**src/rtl/wiper_speed_ctrl.sv**
```systemverilog
// -----------------------------------------------------------------------------
// wiper_speed_ctrl
//
// Rain-driven windshield wiper speed controller.
//
// A free-running prescaler divides clk_2 down to a sample tick. On every
// sample edge the rain-sensor vector is popcounted, and the count is mapped
// to a candidate speed (off / slow / fast). A new speed is committed only
// after the same candidate has been seen on PERSIST consecutive ticks, which
// filters out single-tick glitches on the sensors. A manual override forces
// the speed directly on every clock, and freeze stalls the whole block.
//
// Parameters:
//   NSENS    number of rain-sensor inputs (1..15)
//   DIV      clk_2 cycles per sample tick (>= 2)
//   TH_SLOW  minimum drop count for slow speed
//   TH_FAST  minimum drop count for fast speed
//   PERSIST  consecutive ticks a new candidate must hold before commit (1..15)
//
// Ports:
//   clk_2         in   system clock
//   reset         in   asynchronous active-high reset, clears all state
//   freeze        in   1 = stall prescaler, persistence and manual path
//   rain          in   one bit per sensor, 1 = drop detected
//   manual        in   1 = manual override mode
//   manual_level  in   manual speed request, 3 is treated as 2
//   wiper         out  committed speed: 0 off, 1 slow, 2 fast
//   drop_count    out  popcount of rain captured at the last sample edge
//   sample_tick   out  one-cycle pulse in the cycle after each sample edge
//   changed       out  one-cycle pulse in the cycle after wiper changes
// -----------------------------------------------------------------------------
module wiper_speed_ctrl #(
  parameter int NSENS   = 5,
  parameter int DIV     = 4,
  parameter int TH_SLOW = 3,
  parameter int TH_FAST = 5,
  parameter int PERSIST = 2
) (
  input  logic                           clk_2,
  input  logic                           reset,
  input  logic                           freeze,
  input  logic [NSENS-1:0]               rain,
  input  logic                           manual,
  input  logic [1:0]                     manual_level,
  output logic [1:0]                     wiper,
  output logic [$clog2(NSENS+1)-1:0]     drop_count,
  output logic                           sample_tick,
  output logic                           changed
);

  // Width of the drop counter: wide enough that a popcount of all NSENS
  // sensors can never overflow.
  localparam int CW = $clog2(NSENS + 1);

  // Width of the prescaler; DIV is at least 2 so this is at least 1 bit.
  localparam int PW = (DIV > 2) ? $clog2(DIV) : 1;

  localparam logic [PW-1:0] PRESC_LAST = PW'(DIV - 1);
  localparam logic [CW-1:0] TH_SLOW_C  = CW'(TH_SLOW);
  localparam logic [CW-1:0] TH_FAST_C  = CW'(TH_FAST);

  // The persistence counter never needs to exceed PERSIST, which fits in
  // four bits for the whole legal range.
  localparam logic [3:0]    PERSIST_C  = 4'(PERSIST);

  typedef enum logic [1:0] {
    SPD_OFF  = 2'd0,
    SPD_SLOW = 2'd1,
    SPD_FAST = 2'd2
  } speed_t;

  logic [PW-1:0] prescaler;
  logic          sample_edge;
  logic [CW-1:0] popcount;
  speed_t        cand;
  speed_t        manual_speed;

  speed_t        state;
  speed_t        state_next;
  speed_t        pending;
  speed_t        pending_next;
  logic [3:0]    pc;
  logic [3:0]    pc_next;
  logic [3:0]    pc_inc;

  // Prescaler: counts 0..DIV-1 while not frozen. Freezing simply holds the
  // current phase, so ticks resume exactly where they left off.
  always_ff @(posedge clk_2 or posedge reset) begin
    if (reset) begin
      prescaler <= '0;
    end else if (!freeze) begin
      if (prescaler == PRESC_LAST) begin
        prescaler <= '0;
      end else begin
        prescaler <= prescaler + PW'(1);
      end
    end
  end

  // The clock edge on which the prescaler sits at its last value is the
  // sample edge. Freeze masks it so nothing downstream moves.
  assign sample_edge = !freeze && (prescaler == PRESC_LAST);

  // Population count of the sensor vector.
  always_comb begin
    popcount = '0;
    for (int i = 0; i < NSENS; i++) begin
      popcount = popcount + CW'(rain[i]);
    end
  end

  // Map the drop count to a candidate speed. Fast is checked first so it
  // wins when both thresholds are met.
  always_comb begin
    cand = SPD_OFF;
    if (popcount >= TH_FAST_C) begin
      cand = SPD_FAST;
    end else if (popcount >= TH_SLOW_C) begin
      cand = SPD_SLOW;
    end
  end

  // Manual request decode: level 3 saturates to fast so the wiper output
  // can never show the illegal code 3.
  always_comb begin
    manual_speed = SPD_OFF;
    case (manual_level)
      2'd0:    manual_speed = SPD_OFF;
      2'd1:    manual_speed = SPD_SLOW;
      default: manual_speed = SPD_FAST;
    endcase
  end

  assign pc_inc = pc + 4'd1;

  // Speed state register together with the persistence bookkeeping
  // (pending candidate and how many consecutive ticks it has been seen).
  always_ff @(posedge clk_2 or posedge reset) begin
    if (reset) begin
      state   <= SPD_OFF;
      pending <= SPD_OFF;
      pc      <= '0;
    end else begin
      state   <= state_next;
      pending <= pending_next;
      pc      <= pc_next;
    end
  end

  // Next-state logic. Manual mode overrides the wiper on every clock and
  // keeps the persistence counter cleared, so returning to auto always
  // starts a fresh persistence window. In auto mode the speed only moves on
  // sample edges, and a candidate must repeat PERSIST times in a row; a
  // different candidate in between restarts the count from one. Any speed
  // can jump directly to any other, including off straight to fast.
  always_comb begin
    state_next   = state;
    pending_next = pending;
    pc_next      = pc;
    if (!freeze) begin
      if (manual) begin
        state_next = manual_speed;
        pc_next    = '0;
      end else if (sample_edge) begin
        if (cand == state) begin
          pc_next = '0;
        end else if ((pc == 4'd0) || (cand != pending)) begin
          pending_next = cand;
          if (PERSIST_C == 4'd1) begin
            state_next = cand;
            pc_next    = '0;
          end else begin
            pc_next = 4'd1;
          end
        end else begin
          if (pc_inc == PERSIST_C) begin
            state_next = cand;
            pc_next    = '0;
          end else begin
            pc_next = pc_inc;
          end
        end
      end
    end
  end

  // Registered status outputs. They update on the same edge as the speed
  // state so everything a sample produces becomes visible together one
  // cycle later. Both pulses naturally drop to zero while frozen because
  // neither a sample edge nor a speed change can happen then.
  always_ff @(posedge clk_2 or posedge reset) begin
    if (reset) begin
      drop_count  <= '0;
      sample_tick <= 1'b0;
      changed     <= 1'b0;
    end else begin
      if (sample_edge) begin
        drop_count <= popcount;
      end
      sample_tick <= sample_edge;
      changed     <= (state_next != state);
    end
  end

  assign wiper = state;

endmodule

```
**config.mk**
```make
export PLATFORM = ihp-sg13g2
export DESIGN_NAME = wiper_speed_ctrl
export DESIGN_NICKNAME = d
export VERILOG_FILES = /design/src/rtl/wiper_speed_ctrl.sv
export SDC_FILE = /design/constraint.sdc
export NUM_CORES = 1
export LEC_CHECK = 0
export CAP_MARGIN = 40
export CORE_MARGIN = 18
export CORE_UTILIZATION = 27
export DETAILED_ROUTE_END_ITERATION = 8
export DONT_BUFFER_PORTS = 1
export GPL_TIMING_DRIVEN = 0
export SYNTH_ARGS = -nofsm -noshare
export SYNTH_HDL_FRONTEND = slang
export SYNTH_SLANG_ARGS = --single-unit
```
**constraint.sdc**
```tcl
create_clock -name clk_2 -period 3.47 [get_ports clk_2]
set_input_delay 0.5205 -clock clk_2 [delete_from_list [all_inputs] [get_ports clk_2]]
set_output_delay 0.5205 -clock clk_2 [all_outputs]
set_load 0.05 [all_outputs]
```
==> results.md, run 1 <==
- Status: finished, final reports clean
- Pwr dens: 282.4 nW/um^2
- Pin count of the biggest net entering global routing: 9
- Area post-placement: 1927 um^2
- Peak VDD IR: 3.198 mV
- CP Buf/Inv Count: 3
- Clock-pin transition on the worst setup and hold timing paths: 40 ps
- Flop and latch count out of synthesis: 15
- Clock share of power: 0.169
- Part of the cycle the worst path needs: 0.5601
- Drt drc: 0
- Final wirelength: 3413 um
- Yosys top cell area share: 0.3902
- H-Tree Level Count: 2
- Hold Vio Cnt, Final: 0
- Share of layout cells above drive strength 1: 0.05674
- Syn nets: 140
- Buffers added on ports: 0
- Root buffer cell: buf_4
- Setup CP Type: input pin to flip-flop
- Ports: 18
- Post-synth top area cell: dfrbpq_1
- Initial antenna violation count: 0
- DR iter-0 viols: 66
- Setup TNS: 0 ps
- Worst skew pair latency: 180 ps
- Post-Syn Area: 1883 um^2
- Final Max Slew Viols: 0
- CORE AREA: 6592 um^2
- Max-fanout violation count: 0
- Overflow after GRT: 0
- Layout Nets: 153
- Die X: 119.5 um
- Number of max-cap violations: 0
- DIE HEIGHT: 119.5 um
- Post-route ant nets: 0
- # diodes: 0
- Final setup vio count: 0
- CP required: 3540 ps
- P_leak: 293.4 nW
- Sw frac: 0.2940
- Most common cell in the synthesized netlist: dfrbpq_1
- Cell count after synthesis: 129
- Flop pwr share: 0.645
- Main synth FF type: dfrbpq_1
- Hold buffers post-CTS: 0
- Post-CTS Setup Bufs: 0
- CP peak stage delay: 370 ps
- Crit Path Max Fanout: 8
- P_int: 0.3994 mW
- Post-Syn Area per Cell: 14.60 um^2
- Vias in the first global route: 947
- Vias: 941
- Total CTS buffers: 5
- WL/cell: 24.21 um
- Comb pwr share: 0.185
- First-pass GRT wire length: 5688 um
- Number of unique standard cell types used by synthesis: 25
- Slowest cell on crit path: a221oi_1
- Post-DP HPWL: 2602 um
- Tap cells: 0
- Crit path DAT: 2010 ps
- Min Tclk post-route: 1943 ps
- Critical path startpoint category: input pin
- Post_cts resized: 0
- Final Skew: 3.928 ps
- Register area share after synthesis: 0.3902
- Synth cell count leaders: 15 x dfrbpq_1, 11 x nand2_1, 11 x nor2_1
- Relative slew margins: 0.8395
- Pre-antenna DRT Iters: 4
- Top post-synthesis cells by area: dfrbpq_1 39%, nand2_1 4.2%, nor2_1 4.2%, nand3b_1 4.0%, a21oi_1 3.9%
- Most used cell, CP: a221oi_1
- CP top delay family: compound AO/OA/AOI/OAI gates
- CTS tree: built
- P&R area growth vs syn: 6.455%
- Yosys warns: 1
- Clk sinks: 15
- Starting Density: 0.2857
- Die area: 14290 um^2
- GRT Util Overall: 0.03565
- Routability cong.: 0.4649
- Design Area, Final: 2005 um^2
- Crit-path cells: buf_8 -> buf_1 -> inv_1 -> a221oi_1 -> nand2_1 -> a221oi_1 -> nand3b_1 -> mux2_1
- Rows: 21
- Critical path capture point type: flip-flop
- HP Class: flip-flop to flip-flop
- Vias per cell: 6.674
- RSZ-0062 raised after global routing: no
- Worst-Margin Slew: 402.4 ps
- Fmax: 0.5146 GHz
- Buffer depth of the longest clock path: 2
- Net Switching: 0.1664 mW
==> sequential cells by signal (all words and copies together) (netlist names) <==
| name | flops |
|---|---|
| changed | 1 |
| prescaler | 2 |
| sample_tick | 1 |
| pending | 2 |
| drop_count | 3 |
| pc | 4 |
| wiper | 2 |
==> cells in the final DEF, fill, tap and decap left out, types with 2 or more instances in the layout <==
cell       n
nand2_1   11
a22oi_1    3
nor2b_1    5
nand4_1    6
o21ai_1    8
inv_1      7
a221oi_1   4
a21oi_1    8
dfrbpq_1  15
nand3_1    8
buf_8      2
xor2_1     4
and3_1     3
nand2b_1   4
xnor2_1    5
nor3_1     6
nand3b_1   6
and2_1     6
mux2_1     2
buf_1      8
buf_4      5
nor2_1    11
==> stage by stage <==
step | setup slack [ps] | std cells | utilization | power (mW) | hold slack [ps]
3_3_place_gp | 1510 | 129 | 0.2857 | 0.4678 | 273.2
4_1_cts | 1532 | 141 | 0.3042 | 0.5710 | 283.8
5_1_grt | 1391 | 141 | 0.3042 | 0.5994 | 319.2
6_report | 1527 | 141 | 0.3042 | 0.5661 | 279.9
2_1_floorplan | 1771 | 129 | - | 0.4423 | 260.4
3_5_place_dp | 1341 | 135 | 0.2923 | 0.4739 | 273.9
==> layer usage <==
metal,track usage,wire (um),vias up
Metal5,0,0,-
Metal4,0,7,0
Metal3,0.06506,1761,2
Metal2,0.07885,1645,442
Metal1,-,-,497
==> worst reg2reg max path, stage by stage, from the launching register on <==
cell and delay [ps]:
dfrbpq_1 410, a21oi_1 110, and2_1 100, a221oi_1 360
nand3b_1 290, mux2_1 190
==> layout make-up <==
type                            instances  area (um^2)
Fill cell                             443         4587
Multi-Input combinational cell        104         1054
Sequential cell                        15        734.8
Clock buffer                            5        72.58
Buffer                                  4        61.69
Timing Repair Buffer                    6        43.55
Inverter                                6        32.66
Clock inverter                          1        5.443
==> path summary, 6_finish.rpt <==
path	start	endpoint	slack (ps)	depth (start not counted)
setup / recovery	rain[1]	pending[0]$_DFFE_PP0P_	1530	8
hold / removal	prescaler[1]$_DFFE_PP0N_	prescaler[1]$_DFFE_PP0N_	280	1
setup reg to reg	wiper[1]$_DFF_PP0_	pending[0]$_DFFE_PP0P_	1900	5
hold reg to reg	prescaler[1]$_DFFE_PP0N_	prescaler[1]$_DFFE_PP0N_	280	1
max in group asynchronous	reset	drop_count[0]$_DFFE_PP0P_	2440	3
min in group asynchronous	reset	pending[0]$_DFFE_PP0P_	730	2
==> power by group through the flow <==
stage                     Combinational, mW  Sequential, mW  Clock (mW)
after floorplan                      0.0823           0.360           0
after global placement               0.0984           0.369           0
after detailed placement              0.104           0.370           0
after CTS                             0.105           0.368      0.0986
after global routing                  0.120           0.372       0.108
final                                 0.105           0.365      0.0959
==> cells by family (layout without fill, tap and decap cells) <==
family / Yosys count / in the layout / share of synthesized area
AND/OR/NAND/NOR: 69 / 69 / 0.3391
XOR/XNOR: 9 / 9 / 0.06937
flip-flops: 15 / 15 / 0.3902
AO/OA/AOI/OAI: 24 / 24 / 0.1319
buffers and inverters: 10 / 22 / 0.05010
multiplexers: 2 / 2 / 0.01927
No activity file was read; power rests on OpenSTA's default activity.
==> inputs of run 2 (changes only) <==
Settings changed: ABC_AREA from default to 1.
Clock period 3.47 ns to 1.7 ns, I/O delays scaled along.
==> results.md, run 2 <==
- Status: finished, final reports clean
- Peak VDD IR: 4.083 mV (+28%)
- Crit path DAT: 1590 ps (-420 ps)
- Main synth FF type: dfrbpq_1
- RSZ-0062 raised after global routing: no
- Pwr dens: 644.7 nW/um^2 (+130%)
- Flop pwr share: 0.637 (-0.008)
- Largest Register: pc
- Post-DP HPWL: 2171 um (-17%)
- Final non-filler cell total: 138 (-2.1%)
- Max layer used: Metal4
- Ports: 18 (unchanged)
- Net Switching: 0.3507 mW (+110%)
- Yosys top cell area share: 0.4369 (+0.04670)
- Leading cell type in the layout, fill and taps excluded: nand2_1
- Post-Syn Area per Cell: 13.67 um^2 (-6.3%)
- Vias in the first global route: 793 (-16%)
- Total CTS buffers: 5 (unchanged)
- Hold buffers post-CTS: 0 (unchanged)
- Critical path capture point type: flip-flop
- CTS tree: built
- Fin Hold WS: 156.7 ps (-123.3 ps)
- Initial antenna violation count: 0 (unchanged)
- Fmax: 0.6546 GHz
- Top post-synthesis cells by area: dfrbpq_1 44%, nand2_1 9.5%, nand2_2 7.1%, nand3_1 5.4%, a21oi_1 4.9%
- Number of max-cap violations: 0 (unchanged)
- Routability cong.: 0.4512 (-2.9%)
- Drt drc: 0 (unchanged)
- Rows: 20 (-4.8%)
- P&R area growth vs syn: 8.953%
- Root buffer cell: buf_4
- # diodes: 0 (unchanged)
- Flop and latch count out of synthesis: 15 (unchanged)
- CORE AREA: 5915 um^2 (-10%)
- Overflow after GRT: 0 (unchanged)
- Max reg flops: 4 (unchanged)
- Register area share after synthesis: 0.4369 (+0.04670)
- Filler Cell Count: 407 (-8.1%)
- Cell count after synthesis: 123 (-4.7%)
- WL/cell: 19.89 um (-18%)
- Final setup vio count: 0 (unchanged)
- Clock share of power: 0.160 (-0.009)
- Sw frac: 0.2968 (+0.002842)
- H-Tree Level Count: 2 (unchanged)
- Final Skew: 2.298 ps (-1.631 ps)
- Placed cells: 126 (-6.7%)
- Crit Path Max Fanout: 5 (-3)
- Crit-path cells: inv_2 -> nand2_2 -> nand3_1 -> nand2_1 -> nand2_2 -> a21oi_2 -> nand2_1 -> nand2_1 -> nor2_1 -> nor2b_2 -> nor2_2 -> nor3_2 -> nand2_2 -> nand2_1 -> nand3_1 -> nand2_1 -> nand2_2 -> nand2_1 -> nand2_1 -> nand2_1
- Final core utilization: 0.3098 (+0.005660)
- Clock-pin transition on the worst setup and hold timing paths: 30 ps (about the same)
- FF+latch area: 734.8 um^2 (unchanged)
- Metal2 wire length: 1537 um (-6.6%)
- Worst r2r dst: pending[1]$_DFFE_PP0P_
- Most common cell in the synthesized netlist: nand2_1
- Syn nets: 134 (-4.3%)
- Crit path launch: rain[1]
- Post-route ant nets: 0 (unchanged)
- Part of the cycle the worst path needs: 0.8987
- Buffers added on ports: 0 (unchanged)
- Post-Syn Area: 1682 um^2 (-11%)
- R2R cell count: 5 (unchanged)
- Pin count of the biggest net entering global routing: 9 (unchanged)
- Min Tclk post-route: 1528 ps
- Biggest regs: pc: 4 flops, drop_count: 3 flops
- Yosys warns: 1 (unchanged)
- Die X: 114.9 um (-3.8%)
- First-pass GRT wire length: 4471 um (-21%)
- Worst setup path end: changed$_DFF_PP0_
- Synth cell count leaders: 22 x nand2_1, 15 x dfrbpq_1, 15 x inv_1
- Max-fanout violation count: 0 (unchanged)
- Worst-Margin Slew: 305.2 ps (-97.20 ps)
- P_leak: 260.6 nW (-11%)
- Clk sinks: 15 (unchanged)
- Hold Vio Cnt, Final: 0 (unchanged)
- Setup CP Type: input pin to flip-flop
- Critical path startpoint category: input pin
- Final wirelength: 2745 um (-20%)
- FF-to-FF Start: wiper[1]$_DFF_PP0_
- Relative slew margins: 0.8783 (+0.03877)
- Post-synth top area cell: dfrbpq_1
- Metal4 wire len: 73 um (+940%)
- GRT Util Overall: 0.03233 (-0.003320)
- Slowest cell on crit path: nor3_2
- Final Max Slew Viols: 0 (unchanged)
- Tap cells: 0 (unchanged)
- Comb pwr share: 0.203 (+0.018)
- DR iter-0 viols: 14 (-79%)
- Register-to-Register Setup Slack: 520 ps (-1380 ps)
- Buffer depth of the longest clock path: 2 (unchanged)
- Vias: 776 (-18%)
- HP Class: input pin to flip-flop
- Most frequent cells in the layout: 21 x nand2_1, 16 x inv_1, 15 x dfrbpq_1
- Pre-antenna DRT Iters: 4 (unchanged)
- Layout Nets: 150 (-2.0%)
- Starting Density: 0.2844 (-0.001358)
- DIE HEIGHT: 114.9 um (-3.8%)
- Vias per cell: 5.623 (-16%)
- Share of layout cells above drive strength 1: 0.1812 (+0.1244)
- Most used cell, CP: nand2_1
- Multi-input gate area: 840.1 um^2 (-20%)
- Die area: 13210 um^2 (-7.5%)
- Worst skew pair latency: 180 ps (about the same)
- Detailed-routed wire length on Metal3: 1134 um (-36%)
- CP peak stage delay: 140 ps (-230 ps)
- Number of unique standard cell types used by synthesis: 23 (-8.0%)
- CP required: 1770 ps (-1770 ps)
- P_int: 0.8305 mW (+110%)
- Worst Hold Launch: freeze
-- run 2: changes by cell type after synthesis, moves of 4 or more --
| cell | previous run | this run |
|---|---|---|
| nand2_1 | 11 | 22 |
| inv_1 | 6 | 15 |
| o21ai_1 | 8 | 4 |
| nand2_2 | 1 | 11 |
| and2_1 | 6 | 1 |
| nand4_1 | 6 | 0 |
| a221oi_1 | 4 | 0 |
-- run 2: routing by layer --
layer   up-vias  track usage
Metal5        -            0
Metal4        0     0.005130
Metal3       10      0.05062
Metal2      334      0.07732
Metal1      432            -
-- run 2: worst min path at each step --
stage                               end  slack, ps  cells after the start
2_1_floorplan  prescaler[1]$_DFFE_PP0N_        270                      2
3_3_place_gp   prescaler[1]$_DFFE_PP0N_        280                      2
3_5_place_dp   prescaler[1]$_DFFE_PP0N_        290                      2
4_1_cts        prescaler[0]$_DFFE_PP0N_        150                      1
5_1_grt        prescaler[0]$_DFFE_PP0N_        160                      1
6_report       prescaler[0]$_DFFE_PP0N_        160                      1
-- run 2: repair_timing --
item,CTS,global route
setup buffers,0,6
endpoints found under the setup margin,0,3
resized for setup,0,2
-- run 2: per-stage QoR --
| stage | TNS, ps | instance area (um^2) | setup WS [ps] | total power, mW |
|---|---|---|---|---|
| 2_1_floorplan | 0 | 1682 | 132.9 | 0.9277 |
| 3_3_place_gp | -1.506 | 1682 | -1.506 | 0.9669 |
| 3_5_place_dp | -91.44 | 1704 | -69.86 | 0.9826 |
| 4_1_cts | 0 | 1782 | 124.0 | 1.175 |
| 5_1_grt | 0 | 1833 | 0.6216 | 1.251 |
| 6_report | 0 | 1833 | 172.3 | 1.181 |
-- run 2: area by class of cell --
class                           count  share of cell area
Inverter                           18             0.05842
Sequential cell                    15              0.4010
Timing Repair Buffer                9             0.03564
Multi-Input combinational cell     89              0.4584
Clock inverter                      1            0.002970
Clock buffer                        5             0.03960
Buffer                              1            0.003960
-- run 2: power groups by stage --
stage          clock network (mW)  logic (mW)  registers (mW)
2_1_floorplan                   0       0.185           0.743
3_3_place_gp                    0       0.210           0.757
3_5_place_dp                    0       0.222           0.761
4_1_cts                     0.194       0.226           0.755
5_1_grt                     0.212       0.277           0.762
6_report                    0.189       0.240           0.753
-- run 2: kinds of logic (layout without fill, tap and decap cells) --
group	count (synthesis)	in the layout	synth area share
flip-flops	15	15	0.4369
AND/OR/NAND/NOR	69	69	0.3646
XOR/XNOR	6	6	0.05178
buffers and inverters	19	34	0.06796
AO/OA/AOI/OAI	14	14	0.07875
-- run 2: critical path, delay by kind of cell --
family | cells | cell delay (ps)
AOI/OAI and AO/OA | 1 | 90
buffers and inverters | 1 | 20
and+or+nand+nor | 18 | 1220
